==> src/rtl/uart_ram_loader_pkg.sv <==
// Shared definitions for the UART boot loader: bus widths, loader state
// encoding and default sizing constants.
package uart_ram_loader_pkg;

   localparam int INST_ADDR_BUS      = 32;
   localparam int INST_DATA_BUS      = 32;
   localparam int BYTE_WIDTH         = 8;
   localparam int DEF_RAM_DEPTH      = 4096;
   localparam int DEF_TIMEOUT_CYCLES = 1_000_000;

   typedef enum logic [1:0] {
      S_LEN  = 2'd0,
      S_DATA = 2'd1,
      S_DONE = 2'd2,
      S_ERR  = 2'd3
   } loader_state_e;

endpackage

==> src/rtl/uart_ram_loader_byte_word_packer.sv <==
// Packs a byte stream into little-endian 32-bit words; word_valid_o fires
// combinationally with the 4th byte so the caller can register the write.
module byte_word_packer
   import uart_ram_loader_pkg::*;
(
   input  logic                     clk_i,
   input  logic                     rst_n_i,
   input  logic                     clr_i,
   input  logic                     byte_valid_i,
   input  logic [BYTE_WIDTH-1:0]    byte_i,
   output logic [INST_DATA_BUS-1:0] word_o,
   output logic                     word_valid_o,
   output logic [1:0]               byte_cnt_o
);

   localparam int PART_W = INST_DATA_BUS - BYTE_WIDTH;

   logic [PART_W-1:0] partial_q;
   logic [1:0]        cnt_q;

   // New bytes enter at the top and shift down, so after three bytes the
   // oldest one sits in [7:0].
   always_ff @(posedge clk_i or negedge rst_n_i) begin
      if (!rst_n_i) begin
         partial_q <= '0;
         cnt_q     <= 2'd0;
      end else if (clr_i) begin
         partial_q <= '0;
         cnt_q     <= 2'd0;
      end else if (byte_valid_i) begin
         partial_q <= {byte_i, partial_q[PART_W-1:BYTE_WIDTH]};
         cnt_q     <= cnt_q + 2'd1;
      end
   end

   assign word_o       = {byte_i, partial_q};
   assign word_valid_o = byte_valid_i && !clr_i && (cnt_q == 2'd3);
   assign byte_cnt_o   = cnt_q;

endmodule

==> src/rtl/uart_ram_loader.sv <==
// Boot loader: reads a 32-bit word count then that many words from the UART,
// writes them to instruction RAM and releases the core once the image is in.
module uart_ram_loader
   import uart_ram_loader_pkg::*;
#(
   parameter logic [INST_ADDR_BUS-1:0] BASE_ADDR      = 32'h0000_0000,
   parameter int unsigned              RAM_DEPTH      = DEF_RAM_DEPTH,
   parameter int unsigned              TIMEOUT_CYCLES = DEF_TIMEOUT_CYCLES
)(
   input  logic                     clk_i,
   input  logic                     rst_n_i,
   input  logic                     rx_valid_i,
   input  logic [BYTE_WIDTH-1:0]    rx_data_i,
   output logic                     wen_o,
   output logic [INST_ADDR_BUS-1:0] waddr_o,
   output logic [INST_DATA_BUS-1:0] wdata_o,
   output logic                     core_rst_n_o,
   output logic                     busy_o,
   output logic                     done_o,
   output logic                     err_o
);

   localparam logic [31:0] TMO_LAST = 32'(TIMEOUT_CYCLES - 1);
   localparam logic [31:0] DEPTH_W  = 32'(RAM_DEPTH);

   loader_state_e            state;
   logic [31:0]              n_words;
   logic [31:0]              idx;
   logic [31:0]              tmo_cnt;
   logic [INST_DATA_BUS-1:0] pk_word;
   logic                     pk_valid;
   logic [1:0]               pk_cnt;
   logic                     in_frame;
   logic                     timing;
   logic                     tmo_hit;

   assign in_frame = (state == S_LEN) || (state == S_DATA);
   // The idle length phase (no byte yet) may wait forever for a host.
   assign timing   = (state == S_DATA) || ((state == S_LEN) && (pk_cnt != 2'd0));
   assign tmo_hit  = timing && !rx_valid_i && (tmo_cnt == TMO_LAST);

   byte_word_packer u_packer (
      .clk_i        (clk_i),
      .rst_n_i      (rst_n_i),
      .clr_i        (tmo_hit),
      .byte_valid_i (rx_valid_i && in_frame),
      .byte_i       (rx_data_i),
      .word_o       (pk_word),
      .word_valid_o (pk_valid),
      .byte_cnt_o   (pk_cnt)
   );

   always_ff @(posedge clk_i or negedge rst_n_i) begin
      if (!rst_n_i)                   tmo_cnt <= '0;
      else if (rx_valid_i || !timing) tmo_cnt <= '0;
      else                            tmo_cnt <= tmo_cnt + 32'd1;
   end

   always_ff @(posedge clk_i or negedge rst_n_i) begin
      if (!rst_n_i) begin
         state        <= S_LEN;
         n_words      <= '0;
         idx          <= '0;
         wen_o        <= 1'b0;
         waddr_o      <= BASE_ADDR;
         wdata_o      <= '0;
         core_rst_n_o <= 1'b0;
      end else begin
         wen_o <= 1'b0;
         case (state)
            S_LEN: begin
               if (tmo_hit) begin
                  state <= S_ERR;
               end else if (pk_valid) begin
                  n_words <= pk_word;
                  idx     <= '0;
                  if (pk_word == 32'd0) begin
                     state        <= S_DONE;
                     core_rst_n_o <= 1'b1;
                  end else if (pk_word > DEPTH_W) begin
                     state <= S_ERR;
                  end else begin
                     state <= S_DATA;
                  end
               end
            end
            S_DATA: begin
               if (tmo_hit) begin
                  state <= S_ERR;
               end else if (pk_valid) begin
                  wen_o   <= 1'b1;
                  wdata_o <= pk_word;
                  waddr_o <= BASE_ADDR + {idx[29:0], 2'b00};
                  idx     <= idx + 32'd1;
                  if (idx == n_words - 32'd1) begin
                     state        <= S_DONE;
                     core_rst_n_o <= 1'b1;
                  end
               end
            end
            S_DONE:  core_rst_n_o <= 1'b1;
            S_ERR:   core_rst_n_o <= 1'b0;
            default: state <= S_ERR;
         endcase
      end
   end

   assign busy_o = timing;
   assign done_o = (state == S_DONE);
   assign err_o  = (state == S_ERR);

endmodule

==> config.mk <==
export PLATFORM = ihp-sg13g2
export DESIGN_NAME = uart_ram_loader
export DESIGN_NICKNAME = d
export VERILOG_FILES = /design/src/rtl/uart_ram_loader_pkg.sv /design/src/rtl/uart_ram_loader_byte_word_packer.sv /design/src/rtl/uart_ram_loader.sv
export SDC_FILE = /design/constraint.sdc
export NUM_CORES = 1
export LEC_CHECK = 0
export BUFFER_PORTS_ARGS = -buffer_cell sg13g2_buf_2
export CAP_MARGIN = 20
export CORE_MARGIN = 18
export CORE_UTILIZATION = 55
export CTS_CLUSTER_DIAMETER = 150
export DETAILED_ROUTE_END_ITERATION = 10
export GPL_TIMING_DRIVEN = 0
export PLACE_DENSITY = 0.74
export SLEW_MARGIN = 10
export SYNTH_ARGS = -nofsm -noshare
export SYNTH_HDL_FRONTEND = slang
export SYNTH_HIERARCHICAL = 1
export SYNTH_SLANG_ARGS = --single-unit
==> constraint.sdc <==
create_clock -name clk_i -period 4.4 [get_ports clk_i]
set_clock_uncertainty 0.05 [all_clocks]
set_input_delay 0.66 -clock clk_i [delete_from_list [all_inputs] [get_ports clk_i]]
set_output_delay 0.66 -clock clk_i [all_outputs]
set_load 0.05 [all_outputs]
==> summary.txt, run 1 <==
Place
  – RD Place Congestion: 0.492
  – IO Port Bufs: 77
  – Dpl hpwl: 25.5 mm
  – Pre-CTS setup slack: 0.760 ns

Final layout
  – Multi-input logic area: 7160 sq um
  – Most frequent cells in the layout: dfrbpq_1 (188), buf_1 (110), buf_2 (106)
  – Commonest non-fill, non-tap cell in the layout: dfrbpq_1
  – Register area: 9210 sq um
  – Fin nets: 1135
  – Fill cell count: 1447
  – Share of layout cells above drive strength 1: 0.166
  – N_diodes: 0
  – Layout area overhead: 15.8%

Synthesis
  – Most used DFF post-synth: dfrbpq_1
  – Top-area cell type share of the netlist area: 0.529
  – Gate Count Post-Synth: 923
  – Avg Synthesized Cell Area: 18.9 sq um
  – Sequential element share of the synthesized area: 0.529
  – Cell Area, Synth: 17400 sq um
  – Top cell type by total area after synthesis: dfrbpq_1
  – Synth area leaders: dfrbpq_1 (53%), mux2_1 (9.9%), xnor2_1 (3.1%), nand2_1 (2.9%), o21ai_1 (2.6%)
  – Distinct cells, synth: 36
  – Ys Warns: 4
  – Number of synthesized register bits: 188

Run status
  – Failing checks: fanout limit
  – Outcome: finished with violations

Power and ir drop
  – Switch share: 0.261
  – Net switching power: 1.60 mW
  – P_leak: 811 nW
  – Sequential power share: 0.510
  – Combinational Power Share: 0.227
  – VDD IR-drop max: 8.27 mV
  – Cell Pwr Density: 304 nW/um^2
  – P_int: 4.54 mW
  – Design Power: 6.14 mW
  – Clock power frac: 0.263

STA
  – Max-fanout violation count: 1
  – Final period util: 0.772
  – Worst setup margin: 1.00 ns
  – Worst slew pin tran: 0.448 ns
  – RSZ-0062 raised after global routing: no
  – Pins Over Slew Limit: 0
  – Hold Fails Final Rpt: 0
  – Fin crit period: 3.40 ns
  – Slew headroom: 0.821
  – FMAX: 295 MHz
  – Setup TNS: 0 ns
  – Setup violators final: 0

Floorplanning
  – Die H: 214 microns
  – Core Rows: 46
  – Ports: 80
  – Die area: 45800 sq um
  – Initial Util: 0.564
  – Die X: 214 microns
  – Core area: 30900 sq um
  – Tap cells: 0

Routing
  – Routed WL: 33.7 mm
  – Pre-Repair DR Iteration Count: 5
  – Metal4 WL: 1.08 mm
  – Antenna Violating Nets Remaining: 0
  – Vias per cell: 6.47
  – Number of remaining DRC errors: 0
  – WL/cell: 30.0 microns
  – Via count: 7288
  – Wire length on Metal2: 17.3 mm
  – Drt initial violations: 398
  – Metal3 wire len: 15.4 mm

Global routing
  – Vias in the first global route: 7421
  – Initial antenna violation count: 0
  – Pin count of the biggest net entering global routing: 17
  – First-pass GRT wire length: 52.4 mm
  – GR Overflow Total: 0
  – Tot GR Track Use: 0.0995

Clock network
  – Clk root buf: buf_8
  – Post-CTS setup repair buffer count: 0
  – Clock Sinks: 188
  – TritonCTS clock tree: done
  – Worst skew pair latency: 0.38 ns
  – Number of CTS-inserted buffers: 49
  – H-tree Lvls: 5
  – Reg clk slew, reported paths: 0.03 ns
  – Hold buffers post-CTS: 0
  – CTS resizes: 0
  – Clock Path Buffers: 3

Critical path
  – Worst Path Class, Setup: reg2reg
  – Ordered cell list for the critical path: and4_1 > buf_2 > nand4_1 > nor4_2 > buf_2 > buf_1 > nor2b_1 > nor2b_1 > nand2b_1 > nor2_2 > nand2_1 > buf_4 > buf_1 > buf_2 > buf_1 > buf_2 > buf_1 > o21ai_1
  – Worst setup SP type: flip-flop
  – Critical Path End Type: flip-flop
  – R2R cell count: 18
  – CP peak stage delay: 0.43 ns
  – Crit-path max FO: 8
  – Slowest CP cell: nor4_2
  – WP data arrival: 3.60 ns
  – Worst Path Required: 4.60 ns

Run
  – Maxcap violations: 0

Worst hold path
  – Worst Hold Depth: 2
  – HP Class: reg2reg
registers in the layout (all words and copies together), names as in the netlist:
register             flops
wen_o                    1
waddr_o                 30
n_words                 32
wdata_o                 32
tmo_cnt                 32
state                    2
u_packer/byte_cnt_o      2
idx                     32
u_packer/partial_q      24
core_rst_n_o             1
routing by layer:
metal | vias to the layer above | track usage | share of wire
Metal1 | 3741 | - | -
Metal2 | 3366 | 0.241 | 0.51
Metal3 | 177 | 0.163 | 0.46
Metal4 | 4 | 0.00145 | 0.032
Metal5 | - | 0 | 0.00044
cells by family after synthesis:
group / share of synthesized area
simple gates: 0.189
flops: 0.529
compound gates: 0.0665
buf+inv: 0.0601
mux: 0.0989
xor+xnor: 0.0566
other cells: 0.000416
synth_stat cells (all sizes together), types with 2 or more instances:
cell      n
a221oi    2
and2      7
nand2b   28
nand3    28
or3      10
and4     12
or2       5
or4       8
nor2     65
a21o     17
buf      84
a21oi    43
nor2b    16
xnor2    37
xor2     31
nand3b   13
and3      5
nor3     26
o21ai    50
nor4     26
inv      25
nand2    71
a22oi     6
mux2     95
nand4    24
dfrbpq  188
metrics by stage:
stage / utilization / area [sq um] / std cells / hold WS (ns)
after detailed placement: 0.604 / 18700 / 1073 / 0.225
after CTS: 0.653 / 20200 / 1126 / 0.233
after global placement: 0.587 / 18100 / 1001 / 0.221
after floorplan: - / 17400 / 924 / 0.231
final: 0.653 / 20200 / 1126 / 0.230
after global routing: 0.653 / 20200 / 1126 / 0.257
worst paths after layout:
| check | to | slack [ns] | startpoint |
|---|---|---|---|
| min | waddr_o[17] | 0.23 | waddr_o[17] |
| min reg2reg | waddr_o[17] | 0.23 | waddr_o[17] |
| max in group asynchronous | u_packer/partial_q[5] | 2.88 | rst_n_i |
| max reg2reg | waddr_o[30] | 1.00 | tmo_cnt[16] |
| max | waddr_o[30] | 1.00 | tmo_cnt[16] |
| min in group asynchronous | n_words[26] | 0.76 | rst_n_i |
power by group through the flow:
stage               clock (mW)  combinational [mW]  sequential [mW]
floorplan                    0               0.820             3.26
global placement             0                1.32             3.15
detailed placement           0                1.38             3.15
CTS                       1.62                1.39             3.13
global route              1.70                1.51             3.18
finish                    1.62                1.39             3.13
critical path, delay by kind of cell, from the launching register on:
family	cells	cell delay [ns]
flops	1	0.23
buf+inv	9	1.67
simple gates	8	1.23
compound gates	1	0.09
area by class of cell:
class,count,area share
inverter,25,0.00674
multi-input combinational,625,0.355
clock buffer,49,0.0745
sequential,188,0.456
buffer,84,0.0451
tie,2,0.000719
timing repair buffer,149,0.0605
clock inverter,4,0.00108
Note: power is estimated with default switching activity, not from simulation.
==> run 2, diff against run 1 <==
Clock period 4.4 ns to 3.3 ns, I/O delays scaled along.
==> summary.txt, run 2 (synthesis gave the netlist of run 1 again) <==
Critical path
  – Critical Path Most Common Cell: buf_1
  – Worst Path Class, Setup: reg2reg
  – Critical Path End Type: flip-flop
  – CP peak stage delay: 0.19 ns
  – Slowest CP cell: nor2b_1
  – R2R cell count: 19
  – Crit path from: state[1]
  – Reg-to-Reg Start: state[1]
  – Crit-path max FO: 8
  – Ordered cell list for the critical path: buf_1 > buf_1 > or3_1 > buf_1 > nor4_2 > buf_2 > buf_1 > nor2b_1 > nor2b_1 > nand2b_1 > nor2_2 > nand2_1 > buf_4 > buf_1 > buf_2 > buf_2 > buf_2 > buf_1 > o21ai_1
  – Worst setup SP type: flip-flop
  – Top delay family on crit path: buffers and inverters
  – Worst R2R End: waddr_o[30]
  – Worst Path Required: 3.49 ns
  – WP data arrival: 3.17 ns
  – Reg-to-reg slack, setup: 0.32 ns
  – Buf/Inv on CP: 11

STA
  – Slew headroom: 0.875
  – Setup TNS: 0 ns
  – Worst slew pin tran: 0.313 ns
  – Setup violators final: 0
  – FMAX: 336 MHz
  – Final period util: 0.903
  – Hold Fails Final Rpt: 0
  – Max-fanout violation count: 1
  – Fin crit period: 2.98 ns
  – Pins Over Slew Limit: 0
  – RSZ-0062 raised after global routing: no
  – Hold_ws: 0.230 ns

Power and ir drop
  – P_int: 6.05 mW
  – Net switching power: 2.13 mW
  – Sequential power share: 0.510
  – Design Power: 8.19 mW
  – Cell Pwr Density: 406 nW/um^2
  – Clock power frac: 0.263
  – P_leak: 811 nW
  – Switch share: 0.261
  – Combinational Power Share: 0.227
  – VDD IR-drop max: 11.0 mV

Run
  – Maxcap violations: 0

Clock network
  – Clock Path Buffers: 3
  – Reg clk slew, reported paths: 0.03 ns
  – TritonCTS clock tree: done
  – Clock Sinks: 188
  – H-tree Lvls: 5
  – Clk root buf: buf_8
  – Worst skew pair latency: 0.38 ns
  – Number of CTS-inserted buffers: 49

Run status
  – Failing checks: fanout limit
  – Outcome: finished with violations

Routing
  – Vias per cell: 6.47
  – Pre-Repair DR Iteration Count: 5
  – Drt initial violations: 399
  – Antenna Violating Nets Remaining: 0
  – WL/cell: 29.9 microns
  – Number of remaining DRC errors: 0
  – Routed WL: 33.7 mm
  – Via count: 7293

Final layout
  – Register area: 9210 sq um
  – Non-filler instance count after layout: 1127
  – N_diodes: 0
  – Share of layout cells above drive strength 1: 0.167
  – Multi-input logic area: 7160 sq um
  – Fin util: 0.654
  – Layout area overhead: 15.9%
  – Fill cell count: 1448
  – Commonest non-fill, non-tap cell in the layout: dfrbpq_1
  – Fin nets: 1136
  – Most frequent cells in the layout: dfrbpq_1 (188), buf_1 (110), buf_2 (107)

Place
  – Dpl hpwl: 25.5 mm
  – RD Place Congestion: 0.492
  – IO Port Bufs: 77
  – Placed insts: 1073

Global routing
  – Vias in the first global route: 7426
  – First-pass GRT wire length: 52.4 mm
  – Initial antenna violation count: 0
  – GR Overflow Total: 0
  – Pin count of the biggest net entering global routing: 17
  – Tot GR Track Use: 0.0995

Floorplanning
  – Core area: 30900 sq um
  – Die X: 214 microns
  – Tap cells: 0
  – Die area: 45800 sq um
  – Die H: 214 microns
  – Initial Util: 0.564
  – Ports: 80
  – Core Rows: 46

Worst hold path
  – Hold path startpoint: waddr_o[17]
  – Worst min-delay path endpoint: waddr_o[17]
  – Worst Hold Depth: 2
  – HP Class: reg2reg
==> run 2: metrics by stage <==
stage | setup slack, ns | area, sq um
floorplan | 1.27 | 17400
CTS | 0.141 | 20200
global placement | 0.211 | 18100
global route | 0.0494 | 20200
detailed placement | -0.175 | 18700
finish | 0.321 | 20200
==> run 2: area by class of cell <==
type                    count  area share
flip-flops and latches    188       0.456
multi-input cells         625       0.355
clock buffers              49      0.0745
repair buffers            150      0.0609
plain buffers              84      0.0451
inverters                  25     0.00674
clock inverters             4     0.00108
tie cells                   2    0.000719
==> run 2: power by group through the flow <==
stage / clock network (mW) / registers (mW) / logic (mW)
global placement: 0 / 4.21 / 1.76
CTS: 2.17 / 4.18 / 1.86
finish: 2.15 / 4.18 / 1.86
detailed placement: 0 / 4.20 / 1.84
global route: 2.27 / 4.24 / 2.01
floorplan: 0 / 4.35 / 1.09
==> run 2: worst min-delay path, delay by kind of cell (launching register included) <==
family,cells,cell delay (ns)
AO/OA/AOI/OAI,1,0.04
flip-flops,1,0.17
AND/OR/NAND/NOR,1,0.03
==> run 2: what timing repair did <==
action | CTS | global route
setup buffers | 1 | 0
hold buffers | 0 | 0
setup endpoints to repair | 8 | 8
cloned | 0 | 0
resized for setup | 0 | 1
pin swaps | 1 | 0
==> run 2: layer usage <==
layer	part of all wire	global-route usage	up-vias	wire (microns)
Metal3	0.46	0.163	179	15400
Metal4	0.032	0.00145	2	1090
Metal1	-	-	3745	-
Metal5	0.0014	0	-	47
Metal2	0.51	0.241	3367	17200
==> run 2: how the worst max path moves through the flow <==
stage                   to  slack [ns]  cells after the start
3_3_place_gp   waddr_o[26]        0.21                      1
3_5_place_dp   waddr_o[30]       -0.17                     18
5_1_grt        waddr_o[30]        0.05                     19
6_report       waddr_o[30]        0.32                     19
4_1_cts        waddr_o[30]        0.14                     18
2_1_floorplan  n_words[12]        1.27                     13
==> run 3, diff against run 2 <==
Settings changed: CELL_PAD_IN_SITES_DETAIL_PLACEMENT from default to 0, CELL_PAD_IN_SITES_GLOBAL_PLACEMENT from default to 1, CORE_UTILIZATION 55 to 49, PLACE_DENSITY 0.74 to default, PLACE_DENSITY_LB_ADDON from default to 0.1.
==> summary.txt, run 3 (synthesis gave the netlist of run 1 again) <==
Final layout
  – Fin nets: 1136
  – Multi-input logic area: 7160 sq um
  – Most frequent cells in the layout: dfrbpq_1 (188), buf_1 (110), buf_2 (107)
  – Design Area, Final: 20200 sq um
  – Non-filler instance count after layout: 1127
  – Register area: 9210 sq um
  – Layout area overhead: 15.9%
  – Fin util: 0.579
  – Commonest non-fill, non-tap cell in the layout: dfrbpq_1
  – N_diodes: 0
  – Share of layout cells above drive strength 1: 0.167
  – Fill cell count: 1863

STA
  – FMAX: 341 MHz
  – Worst setup margin: 0.371 ns
  – Setup TNS: 0 ns
  – Hold Fails Final Rpt: 0
  – Final period util: 0.888
  – Pins Over Slew Limit: 0
  – Hold_ws: 0.228 ns
  – Setup violators final: 0
  – Slew headroom: 0.875
  – RSZ-0062 raised after global routing: no
  – Max-fanout violation count: 1
  – Worst slew pin tran: 0.314 ns
  – Fin crit period: 2.93 ns

Floorplanning
  – Tap cells: 0
  – Die H: 225 microns
  – Ports: 80
  – Core Rows: 49
  – Die X: 225 microns
  – Core area: 34900 sq um
  – Die area: 50400 sq um
  – Initial Util: 0.500

Global routing
  – First-pass GRT wire length: 52.5 mm
  – Pin count of the biggest net entering global routing: 17
  – Initial antenna violation count: 0
  – Tot GR Track Use: 0.0899
  – Vias in the first global route: 7423
  – GR Overflow Total: 0

Critical path
  – Ordered cell list for the critical path: buf_1 > buf_1 > or3_1 > buf_1 > nor4_2 > buf_2 > buf_1 > nor2b_1 > nor2b_1 > nand2b_1 > nor2_2 > nand2_1 > buf_4 > buf_1 > buf_2 > buf_2 > buf_2 > buf_1 > o21ai_1
  – Critical Path End Type: flip-flop
  – Slowest CP cell: buf_1
  – Reg-to-reg slack, setup: 0.37 ns
  – Worst Path Required: 3.50 ns
  – Worst setup SP type: flip-flop
  – CP endpoint: waddr_o[18]
  – R2R cell count: 19
  – Worst Path Class, Setup: reg2reg
  – WP data arrival: 3.13 ns
  – Worst R2R End: waddr_o[18]
  – WP depth: 19
  – Critical Path Most Common Cell: buf_1
  – Crit path from: state[1]
  – Reg-to-Reg Start: state[1]
  – Buf/Inv on CP: 11
  – Top delay family on crit path: buffers and inverters
  – Crit-path max FO: 8
  – CP peak stage delay: 0.23 ns

Place
  – IO Port Bufs: 77
  – Pre-CTS setup slack: -0.257 ns
  – RD Place Congestion: 0.490
  – Dpl hpwl: 26.1 mm
  – DP Area: 18600 sq um
  – Placed insts: 1072

Power and ir drop
  – Switch share: 0.261
  – Design Power: 8.19 mW
  – VDD IR-drop max: 7.41 mV
  – Cell Pwr Density: 406 nW/um^2
  – Sequential power share: 0.509
  – Net switching power: 2.13 mW
  – P_int: 6.05 mW
  – P_leak: 1040 nW
  – Clock power frac: 0.264
  – Combinational Power Share: 0.228

Clock network
  – Number of CTS-inserted buffers: 49
  – Clock Sinks: 188
  – Reg clk slew, reported paths: 0.03 ns
  – Hold buffers post-CTS: 0
  – Clk root buf: buf_8
  – TritonCTS clock tree: done
  – Worst skew pair latency: 0.38 ns
  – Clock Path Buffers: 3
  – H-tree Lvls: 5

Run
  – Maxcap violations: 0

Routing
  – Number of remaining DRC errors: 0
  – Via count: 7019
  – Pre-Repair DR Iteration Count: 4
  – Routed WL: 34.0 mm
  – WL/cell: 30.2 microns
  – Drt initial violations: 343
  – Antenna Violating Nets Remaining: 0
  – Vias per cell: 6.23

Worst hold path
  – HP Class: reg2reg

Run status
  – Failing checks: fanout limit
  – Outcome: finished with violations
run 3: cell counts in the layout (fill, tap and decap cells not counted):
No cell type changed its count.
run 3: worst min-delay path by stage:
stage / startpoint / to / cells after the start
3_5_place_dp: waddr_o[20] / waddr_o[20] / 2
3_3_place_gp: waddr_o[17] / waddr_o[17] / 2
5_1_grt: waddr_o[17] / waddr_o[17] / 2
6_report: waddr_o[17] / waddr_o[17] / 2
2_1_floorplan: tmo_cnt[0] / tmo_cnt[0] / 1
4_1_cts: waddr_o[20] / waddr_o[20] / 2
run 3: repair_timing:
item | in CTS | in global routing
pin swaps | 1 | 1
gates resized for setup | 0 | 1
gates cloned | 0 | 0
setup endpoints to repair | 8 | 8
setup buffers | 1 | 1
run 3: per-layer routing:
metal   wire length (microns)  track usage
Metal5                      0            0
Metal3                  15500        0.147
Metal2                  18100        0.220
Metal4                    421            0
run 3: cell type report:
type                       instances  share of cell area
buffer                            84              0.0451
clock buffer                      49              0.0745
clock inverter                     4             0.00108
inverter                          25             0.00674
multi-input combinational        625               0.355
sequential                       188               0.456
tie                                2            0.000719
timing repair buffer             150              0.0609
run 3: power groups by stage:
| stage | clock (mW) | combinational, mW | sequential, mW |
|---|---|---|---|
| 2_1_floorplan | 0 | 1.09 | 4.35 |
| 3_3_place_gp | 0 | 1.79 | 4.21 |
| 3_5_place_dp | 0 | 1.86 | 4.20 |
| 4_1_cts | 2.18 | 1.87 | 4.18 |
| 5_1_grt | 2.27 | 2.02 | 4.23 |
| 6_report | 2.16 | 1.86 | 4.17 |
run 3: worst min-delay path, stage by stage (launching register included):
cell	delay (ns)
dfrbpq_1	0.17
nand2_1	0.03
o21ai_1	0.04
